<file path="src/rtl/spi_pkg.sv">
`default_nettype none
// ============================================================================
// Module   : spi_pkg
// Brief    : Shared state encoding and sizing constants for the SPI master.
// Revision : 1.0 - initial release
// ============================================================================
package spi_pkg;

    localparam int c_CLK_DIV_DEFAULT = 4;
    localparam int c_BYTE_W          = 8;
    localparam int c_CNT_W           = 8;
    localparam int c_BIT_CNT_W       = 4;

    localparam logic [c_BIT_CNT_W-1:0] c_LAST_BIT = c_BIT_CNT_W'(c_BYTE_W);

    typedef enum logic [2:0] {
        S_IDLE  = 3'd0,
        S_SETUP = 3'd1,
        S_HIGH  = 3'd2,
        S_LOW   = 3'd3,
        S_NEXT  = 3'd4,
        S_HOLD  = 3'd5,
        S_CSHI  = 3'd6
    } spi_state_t;

endpackage
`default_nettype wire

</file>
<file path="src/rtl/spi_phase_cnt.sv">
`default_nettype none
// ============================================================================
// Module   : spi_phase_cnt
// Brief    : Loadable down-counter; expired is high once the count reaches 0.
// Revision : 1.0 - initial release
// ============================================================================
module spi_phase_cnt
    import spi_pkg::*;
#(
    parameter int WIDTH = c_CNT_W
) (
    input  logic             clk,
    input  logic             rstn,
    input  logic             load,
    input  logic [WIDTH-1:0] load_val,
    output logic             expired
);

    logic [WIDTH-1:0] r_count;

    always_ff @(posedge clk or negedge rstn) begin
        if (!rstn) begin
            r_count <= '0;
        end else if (load) begin
            r_count <= load_val;
        end else if (r_count != '0) begin
            r_count <= r_count - WIDTH'(1);
        end
    end

    assign expired = (r_count == '0);

endmodule
`default_nettype wire

</file>
<file path="src/rtl/spi_master.sv">
`default_nettype none
// ============================================================================
// Module   : spi_master
// Brief    : Byte-streaming SPI mode-0 master with registered bus outputs.
// Revision : 1.0 - initial release
// ============================================================================
module spi_master
    import spi_pkg::*;
#(
    parameter int CLK_DIV = c_CLK_DIV_DEFAULT
) (
    input  logic                clk,
    input  logic                rstn,
    input  logic [c_BYTE_W-1:0] tx_data,
    input  logic                tx_valid,
    input  logic                tx_last,
    output logic                tx_ready,
    output logic [c_BYTE_W-1:0] rx_data,
    output logic                rx_valid,
    output logic                busy,
    output logic                sclk,
    output logic                csn,
    output logic                mosi,
    input  logic                miso
);

    localparam logic [c_CNT_W-1:0] c_RELOAD = c_CNT_W'(CLK_DIV - 1);

    spi_state_t             r_state;
    spi_state_t             w_next_state;
    logic                   w_accept;
    logic                   w_load;
    logic                   w_expired;
    logic [c_BYTE_W-1:0]    r_tx_shift;
    logic [c_BYTE_W-1:0]    r_rx_shift;
    logic [c_BIT_CNT_W-1:0] r_bit_cnt;
    logic                   r_last;

    assign w_accept = tx_valid & tx_ready;
    assign w_load   = (w_next_state != r_state);

    spi_phase_cnt #(
        .WIDTH (c_CNT_W)
    ) u_phase_cnt (
        .clk      (clk),
        .rstn     (rstn),
        .load     (w_load),
        .load_val (c_RELOAD),
        .expired  (w_expired)
    );

    always_ff @(posedge clk or negedge rstn) begin
        if (!rstn) begin
            r_state <= S_IDLE;
        end else begin
            r_state <= w_next_state;
        end
    end

    always_comb begin
        w_next_state = r_state;
        case (r_state)
            S_IDLE:         if (w_accept)  w_next_state = S_SETUP;
            S_SETUP, S_LOW: if (w_expired) w_next_state = S_HIGH;
            S_HIGH: begin
                if (w_expired) begin
                    if (r_bit_cnt == c_LAST_BIT) begin
                        w_next_state = r_last ? S_HOLD : S_NEXT;
                    end else begin
                        w_next_state = S_LOW;
                    end
                end
            end
            S_NEXT:         if (w_accept)  w_next_state = S_LOW;
            S_HOLD:         if (w_expired) w_next_state = S_CSHI;
            S_CSHI:         if (w_expired) w_next_state = S_IDLE;
            default:        w_next_state = S_IDLE;
        endcase
    end

    // Every bus output is updated on the edge that enters the new phase.
    always_ff @(posedge clk or negedge rstn) begin
        if (!rstn) begin
            csn        <= 1'b1;
            sclk       <= 1'b0;
            mosi       <= 1'b0;
            tx_ready   <= 1'b0;
            rx_valid   <= 1'b0;
            busy       <= 1'b0;
            rx_data    <= '0;
            r_tx_shift <= '0;
            r_rx_shift <= '0;
            r_bit_cnt  <= '0;
            r_last     <= 1'b0;
        end else begin
            rx_valid <= 1'b0;
            tx_ready <= (w_next_state == S_IDLE) || (w_next_state == S_NEXT);
            busy     <= (w_next_state != S_IDLE);

            // The shift register holds the bits still to be sent after the current one.
            if (w_accept) begin
                r_tx_shift <= {tx_data[c_BYTE_W-2:0], 1'b0};
                mosi       <= tx_data[c_BYTE_W-1];
                r_last     <= tx_last;
                r_bit_cnt  <= '0;
            end

            if (w_load) begin
                case (w_next_state)
                    S_SETUP: csn <= 1'b0;
                    S_HIGH: begin
                        sclk       <= 1'b1;
                        r_rx_shift <= {r_rx_shift[c_BYTE_W-2:0], miso};
                        r_bit_cnt  <= r_bit_cnt + c_BIT_CNT_W'(1);
                    end
                    S_LOW: begin
                        sclk <= 1'b0;
                        if (r_state == S_HIGH) begin
                            mosi       <= r_tx_shift[c_BYTE_W-1];
                            r_tx_shift <= {r_tx_shift[c_BYTE_W-2:0], 1'b0};
                        end
                    end
                    S_NEXT, S_HOLD: begin
                        sclk     <= 1'b0;
                        rx_data  <= r_rx_shift;
                        rx_valid <= 1'b1;
                    end
                    S_CSHI: begin
                        csn  <= 1'b1;
                        mosi <= 1'b0;
                    end
                    default: ;
                endcase
            end
        end
    end

endmodule
`default_nettype wire

</file>
<file path="config.mk">
export PLATFORM = ihp-sg13g2
export DESIGN_NAME = spi_master
export DESIGN_NICKNAME = d
export VERILOG_FILES = /design/src/rtl/spi_pkg.sv /design/src/rtl/spi_phase_cnt.sv /design/src/rtl/spi_master.sv
export SDC_FILE = /design/constraint.sdc
export NUM_CORES = 1
export LEC_CHECK = 0
export ABC_AREA = 1
export BUFFER_PORTS_ARGS = -buffer_cell sg13g2_buf_2
export CAP_MARGIN = 25
export CORE_ASPECT_RATIO = 0.7
export CORE_MARGIN = 20
export CORE_UTILIZATION = 35
export CTS_CLUSTER_DIAMETER = 100
export DETAILED_ROUTE_END_ITERATION = 8
export HOLD_SLACK_MARGIN = 0.1
export PLACE_DENSITY = 0.56
export SLEW_MARGIN = 20
export SYNTH_ARGS = -nofsm -noshare
export SYNTH_HDL_FRONTEND = slang
export SYNTH_SLANG_ARGS = --single-unit
</file>
<file path="constraint.sdc">
create_clock -name clk -period 1.5 [get_ports clk]
set_input_delay 0.075 -clock clk [delete_from_list [all_inputs] [get_ports clk]]
set_output_delay 0.075 -clock clk [all_outputs]
set_load 0.005 [all_outputs]
</file>
Word level (Yosys, flattened, before mapping)
Index checks and enable logic that the tools add are counted.
{"block": "classes", "n_addsub": 2, "n_eq_ne": 14, "n_mux": 26, "bitwise": 1, "n_reduce_logical": 16}
{"op": "two-way mux 8 bit", "count": 6}
{"op": "two-way mux 3 bit", "count": 7}
{"op": "equality test 3 bit, second input constant", "count": 6}
{"op": "case mux 3 bit (6 select lines)", "count": 1}
{"op": "equality test 3 x 2 -> 1 bit, second input constant", "count": 4}
{"op": "two-way mux 4 bit", "count": 3}
{"op": "logical NOT 8 bit", "count": 1}
{"op": "AND reduction 2 bit", "count": 4}
{"op": "nonzero test 8 bit", "count": 1}
{"op": "subtractor 8 x 1 -> 8 bit, second input constant", "count": 1}
{"op": "equality test 3 x 1 -> 1 bit, second input constant", "count": 2}
{"op": "logical NOT 3 bit", "count": 2}
{"op": "two-way mux 1 bit", "count": 6}
{"op": "case mux 1 bit (2 select lines)", "count": 3}
{"op": "nonzero test 2 bit", "count": 3}
{"op": "adder 4 x 1 -> 4 bit, second input constant", "count": 1}
{"op": "equality test 4 bit, second input constant", "count": 1}
{"op": "OR reduction 2 bit", "count": 2}
{"op": "!= test 3 bit", "count": 1}
{"op": "nonzero test 3 bit", "count": 1}
{"op": "OR reduction 3 bit", "count": 1}
{"op": "AND 1 bit", "count": 1}
{"op": "logical OR 1 bit", "count": 1}
{"block": "totals", "ff_bits": 46, "input_bits": 13, "out_inout_bits": 14, "word_cells": 72}

Logic depth before layout (Yosys ltp)
{"block": "depth", "depth_word": 8, "depth_mapped": 15, "mapped_depth_nobuf": 14}

Cells and area by module
A second synthesis with hierarchy kept.
{"block": "unflattened", "cells_unflattened": 262, "hier_area_um2": 4109.6}
{"mod": "spi_master", "n_inst": 1, "cells_each": 200, "area_per_inst_um2": 3287.7, "seq_area_each_um2": 1861.6}
{"mod": "spi_phase_cnt", "n_inst": 1, "cells_each": 62, "area_per_inst_um2": 821.9, "seq_area_each_um2": 391.9}

Worst setup path after synthesis
OpenSTA, ideal clock, no wires.
{"block": "synth_timing", "kind": "register to register", "start": "register u_phase_cnt.r_count[4]", "end": "register r_bit_cnt[3]", "setup_time_ps": 118, "arrival_ps": 1306, "required_ps": 1382, "slack_ps": 76, "stages_incl_launch_ff": 15, "path_buffers": 1, "synth_period_minus_slack_ps": 1424, "cell_sequence": "dfrbpq_1 -> nor2_2 -> nand3_1 -> nor3_2 -> nand2_1 -> inv_2 -> nor2_2 -> nand3_1 -> buf_4 -> inv_1 -> nor3_2 -> nand3_1 -> nor2b_2 -> nand3_1 -> nand2_1"}
{"block": "synth_between", "elab_chain_cells": 6, "word_cells_on_any_way": 10, "classes_between": "eq/ne (2); mux (7); reduce/logical (1)"}
{"element": "start, declared", "line": "spi_phase_cnt.sv:19", "text": "logic [WIDTH-1:0] r_count;"}
{"element": "start signal, assigned", "line": "spi_phase_cnt.sv:25", "text": "r_count <= load_val;"}
{"element": "start signal, assigned", "line": "spi_phase_cnt.sv:27", "text": "r_count <= r_count - WIDTH'(1);"}
{"element": "logical NOT 8 bit *", "line": "spi_phase_cnt.sv:31", "text": "assign expired = (r_count == '0);"}
{"element": "two-way mux 3 bit (on tied branches)"}
{"element": "case mux 3 bit (6 select lines) *", "line": "spi_master.sv:62", "text": "case (r_state)"}
{"element": "named net w_next_state[1]", "line": "spi_master.sv:30", "text": "spi_state_t w_next_state;"}
{"element": "equality test 3 x 2 -> 1 bit", "line": "spi_master.sv:109", "text": "case (w_next_state)"}
{"element": "two-way mux 4 bit", "line": "spi_master.sv:109"}
{"element": "two-way mux 4 bit *", "line": "spi_master.sv:108", "text": "if (w_load) begin"}
{"element": "end signal, assigned", "line": "spi_master.sv:114", "text": "r_bit_cnt <= r_bit_cnt + c_BIT_CNT_W'(1);"}
{"element": "end, declared", "line": "spi_master.sv:36", "text": "logic [c_BIT_CNT_W-1:0] r_bit_cnt;"}
Mark *: on every way through the listed nets, which the timed path passes. The rest lies on a longest branch.
A chain may end at the register's enable or synchronous reset.

Worst setup path in the final report
{"block": "layout_timing", "start": "register u_phase_cnt.r_count[1]", "end": "register r_rx_shift[1]"}
{"block": "layout_between", "elab_chain_cells": 5, "word_cells_on_any_way": 9, "classes_between": "eq/ne (2); mux (5); reduce/logical (2)"}
{"element": "logical NOT 8 bit *", "line": "spi_phase_cnt.sv:31"}
{"element": "two-way mux 3 bit (on tied branches)"}
{"element": "case mux 3 bit (6 select lines) *", "line": "spi_master.sv:62"}
{"element": "named net w_next_state[2]", "line": "spi_master.sv:30"}
{"element": "equality test 3 x 2 -> 1 bit / != test 3 bit (equally long branches)", "line": "spi_master.sv:109, spi_master.sv:40"}
{"element": "AND reduction 2 bit (no source line) *"}
{"element": "end signal, assigned", "line": "spi_master.sv:113", "text": "r_rx_shift <= {r_rx_shift[c_BYTE_W-2:0], miso};"}
{"element": "end, declared", "line": "spi_master.sv:35", "text": "logic [c_BYTE_W-1:0] r_rx_shift;"}
Marks and branches as above.

==> results.md <==
STA:
- The maximum achievable frequency is 649 MHz.
- For the pin with the worst max-slew slack, the measured transition is 0.229 ns.
- The largest clock skew in the final design is 0.00433 ns.
- Setup violations remaining at the end of the flow were counted as 7.
- The number of max-fanout violations in the final report is 0.
- The count of final max-slew check failures is 0.
- The hold violation count in the final report is 0.
- In the post-route analysis, the smallest setup slack over all paths is -0.0408 ns.
- Setup repair after global routing could not meet its margin everywhere.
- The post-route fraction of the period consumed by the critical path is 103%.
- The normalized max-slew margin is 90.9%.
- The post-route minimum period is 1.54 ns.

Power:
- The areal power density over the cells is 777 mW/mm2.
- The combinational share of power is 30.4%.
- Cell internal power was estimated by the tool at 2.83 mW.
- The clock network burns 12.6% of the power.
- Of the total power, registers draw 57.0%.
- The share of total power consumed by net switching is 26.8%.
- The largest vdd supply drop is 11.3 mV.
- The leakage dissipation is 368 nW.
- Summed over all nets, the switching power comes to 1.04 mW.

Logic synthesis:
- In this run, distinct cell masters in the synthesized netlist total 24.
- The number of flip-flops and latches in the synthesized netlist is 46.
- The part of the Yosys area used for sequential elements is 56.7%.
- Of the post-synthesis cell area, the part taken by muxes is 0.914%.
- Synthesis produced a netlist whose cell count is 251.
- The synthesized netlist devotes 10.7% of its cell area to compound gates.
- The number of nets in the synthesized netlist is 264.
- By area, the combinational part of the netlist is dominated by simple AND/OR/NAND/NOR gates.
- Of the total synthesized cell area, the portion taken by AND, OR, NAND and NOR gates is 23.2%.
- Of the total synthesized cell area, the portion taken by XOR and XNOR cells is 0.365%.
- A synthesized cell averages 15.8 um2.
- The synthesis warning total is 1.
- The cell area that synthesis handed to floorplanning was 0.00397 mm2.

Drt:
- In the final routing, the length of wire on Metal2 measures 3260 um.
- Dividing the detail-routed wire length by the instance count gives 19.4 um.
- For this run, the detailed router's first-pass iteration total came to 4.
- Summed over all nets, wire length on Metal3 after detailed routing comes to 3350 um.
- The final antenna-violating net count is 0.
- The via count is 1794.
- After detailed routing, the number of vias per cell comes to 5.26.
- The routed length on Metal4 is 3 um.
- In this run, the number of DRC markers left after iteration 0 of detailed routing was 44.
- The number of design rule violations left after detail routing is 0.
- The final layout contains routed wiring with a total length of 6610 um.

Floorplanning:
- The initial core utilization is 37.7%.
- The tap cell count is 0.
- The die covers 0.0216 mm2.
- The number of I/O pins is 27.
- The floorplan has 22 rows.
- The die is 129 um tall.
- The area inside the core boundary is 0.0105 mm2.
- From left edge to right edge, the die measures 167 um.

Worst setup path:
- The signal on the critical path passes through nor2_2 > nand3_1 > nor3_2 > buf_1 > nor3_2 > nand3b_1 > nor3_2 > nand2_2 > buf_4 > o21ai_1.
- The top cell family by delay on the critical path is simple AND/OR/NAND/NOR gates.
- The element type at the critical path start is a register.
- Counting stages on the worst path, the most repeated cell is sg13g2_nor3_2.
- The slowest stage of the critical path belongs to the cell sg13g2_nand3b_1.
- Data arrives at the worst endpoint at 1.64 ns.
- The critical path in this run is classified as reg2reg.
- The worst setup path is captured at a register.
- The delay contributed by the slowest stage of the critical path is 0.22 ns.
- The highest fanout seen on the critical path is 5.
- The count of buffer and inverter cells on the critical path is 2.
- For the worst setup path, the data required time is 1.60 ns.

Finish:
- The count of antenna diodes in the layout is 0.
- The filler cell count is 658.
- The fraction of final layout cells sized beyond drive strength 1 is 25.8%.
- The total area of sequential cells is 0.00226 mm2.
- The area growth from synthesis to layout is 25.2%.
- The layout net count is 354.
- The area of all placed cells without fillers is 0.00497 mm2.
- Summing all multi-input logic gate instances after layout gives 0.00148 mm2.

CTS:
- At the later pin of the worst-skew pair, clock insertion delay measures 0.23 ns.
- Clock-pin slew was measured on the worst setup and hold paths at 0.04 ns.
- TritonCTS built the clock tree.
- The number of buffers created by CTS is 9.
- The maximum buffer depth of the clock tree is 2.
- The tree is rooted in a sg13g2_buf_4.
- The clock sink count is 46.
- CTS built an H-tree with a depth of 3.

GRT:
- The initial antenna violation count came to 0.
- The via count of the first global-routing pass is 1903.
- Summed over all layers, the global routing overflow is 0.
- The first global-routing pass estimated 10400 um of wire.
- The maximum number of pins on one net before global-route repair is 9.
- The global router's overall resource usage is 4.26%.

Placed design:
- After legalization and detailed placement, the total HPWL measured 5150 um.
- Routability-driven placement finished with a final weighted congestion of 0.481.
- The instance area at placement is 0.00448 mm2.
- During placement, the flow inserted port buffers numbering 26.
- The post-placement setup slack is -0.0213 ns.

Status:
- The final reports fail on negative setup slack.
- The flow ran to the end, but the final reports show violations.

Hold path:
- The tightest min-delay check is of the in2reg type.

Job:
- The max-capacitance violation count is 0.
## placed cells by master (no fill, tap or decap), types with 11 or more instances in the layout
master,instances
sg13g2_inv_1,42
sg13g2_nand3_1,13
sg13g2_nand2_1,38
sg13g2_dfrbpq_1,42
sg13g2_a21oi_1,14
sg13g2_buf_1,37
sg13g2_buf_2,35
sg13g2_o21ai_1,26
sg13g2_buf_4,11
sg13g2_nor2_1,12
## layer usage
layer / GRT usage (%) / part of all wire [%]
Metal2: 8.63 / 49
Metal3: 8.40 / 51
Metal5: 0 / 0
Metal4: 0 / 0.045
## synth_stat cells, drive strengths merged
| cell type | instances | area (um2) |
|---|---|---|
| nand3b | 3 | 38.1 |
| a21o | 1 | 12.7 |
| nand4 | 3 | 32.7 |
| buf | 8 | 81.6 |
| nand3 | 13 | 118 |
| xnor2 | 1 | 14.5 |
| nand2 | 48 | 370 |
| nor3 | 14 | 156 |
| nor2b | 5 | 49.0 |
| dfrbpq | 46 | 2250 |
| a21oi | 19 | 178 |
| inv | 43 | 238 |
| nor2 | 18 | 149 |
| nand2b | 1 | 9.07 |
| mux2 | 2 | 36.3 |
| o21ai | 26 | 236 |
## power groups by stage
stage / Clock (mW) / Sequential [mW] / Combinational (mW)
global placement: 0 / 2.22 / 1.07
floorplan: 0 / 2.21 / 0.683
global route: 0.535 / 2.22 / 1.32
detailed placement: 0 / 2.22 / 1.07
CTS: 0.499 / 2.20 / 1.10
finish: 0.485 / 2.21 / 1.18
## area by class of cell
type                       count  share of cell area (%)
sequential                    46                    45.5
multi-input combinational    154                    29.8
timing repair buffer          87                    17.1
inverter                      43                    4.82
clock buffer                   9                    2.63
clock inverter                 2                   0.219
## worst reg2reg max path: stages (launching register included)
cell and delay (ns):
sg13g2_dfrbpq_2 0.19, sg13g2_nor2_2 0.07, sg13g2_nand3_1 0.13, sg13g2_nor3_2 0.15
sg13g2_buf_1 0.11, sg13g2_nor3_2 0.04, sg13g2_nand3b_1 0.22, sg13g2_nor3_2 0.16
sg13g2_nand2_2 0.13, sg13g2_buf_4 0.12, sg13g2_o21ai_1 0.10
## repair_timing
action                                 in CTS  in global routing
setup buffers                               2                  8
cloned                                      0                  0
setup endpoints to repair                  13                 35
endpoints found under the hold margin      13                  0
gates resized for setup                     1                 24
pin swaps                                   1                 10
hold buffers                               10                  0
## cell families (layout without fill, tap and decap cells)
family | after synthesis | after routing
buffers and inverters | 51 | 141
muxes | 2 | 2
xor gates and xnor gates | 1 | 1
and+or+nand+nor | 105 | 105
DFF | 46 | 46
AOI/OAI and AO/OA | 46 | 46
## per-stage QoR
step	total power [mW]	TNS [ns]	util, %	hold slack, ns	instances
final	3.87	-0.163	47.2	0.147	341
after global routing	4.08	-4.16	47.2	0.156	341
after CTS	3.79	0	45.6	0.143	333
after detailed placement	3.29	-0.0258	42.5	0.252	310
after global placement	3.29	0	42.5	0.251	310
after floorplan	2.90	0	-	0.172	251
## flip-flops by register name, indices dropped and copies added (netlist names), 3 cells and up
name and flops:
r_rx_shift 8, r_tx_shift 8, rx_data 8, u_phase_cnt.r_count 8
r_bit_cnt 4, r_state 3
## final timing paths
| path | start | to | slack, ns | cells after the start |
|---|---|---|---|---|
| max | u_phase_cnt.r_count[1] | r_rx_shift[1] | -0.04 | 10 |
| min | tx_data[7] | mosi | 0.15 | 4 |
| max reg2reg | u_phase_cnt.r_count[1] | r_rx_shift[1] | -0.04 | 10 |
| min reg2reg | r_tx_shift[0] | r_tx_shift[0] | 0.29 | 1 |
| max in group asynchronous | rstn | tx_ready | 0.60 | 4 |
| min in group asynchronous | rstn | r_tx_shift[3] | 0.44 | 2 |
No activity file was read; power rests on OpenSTA's default activity.
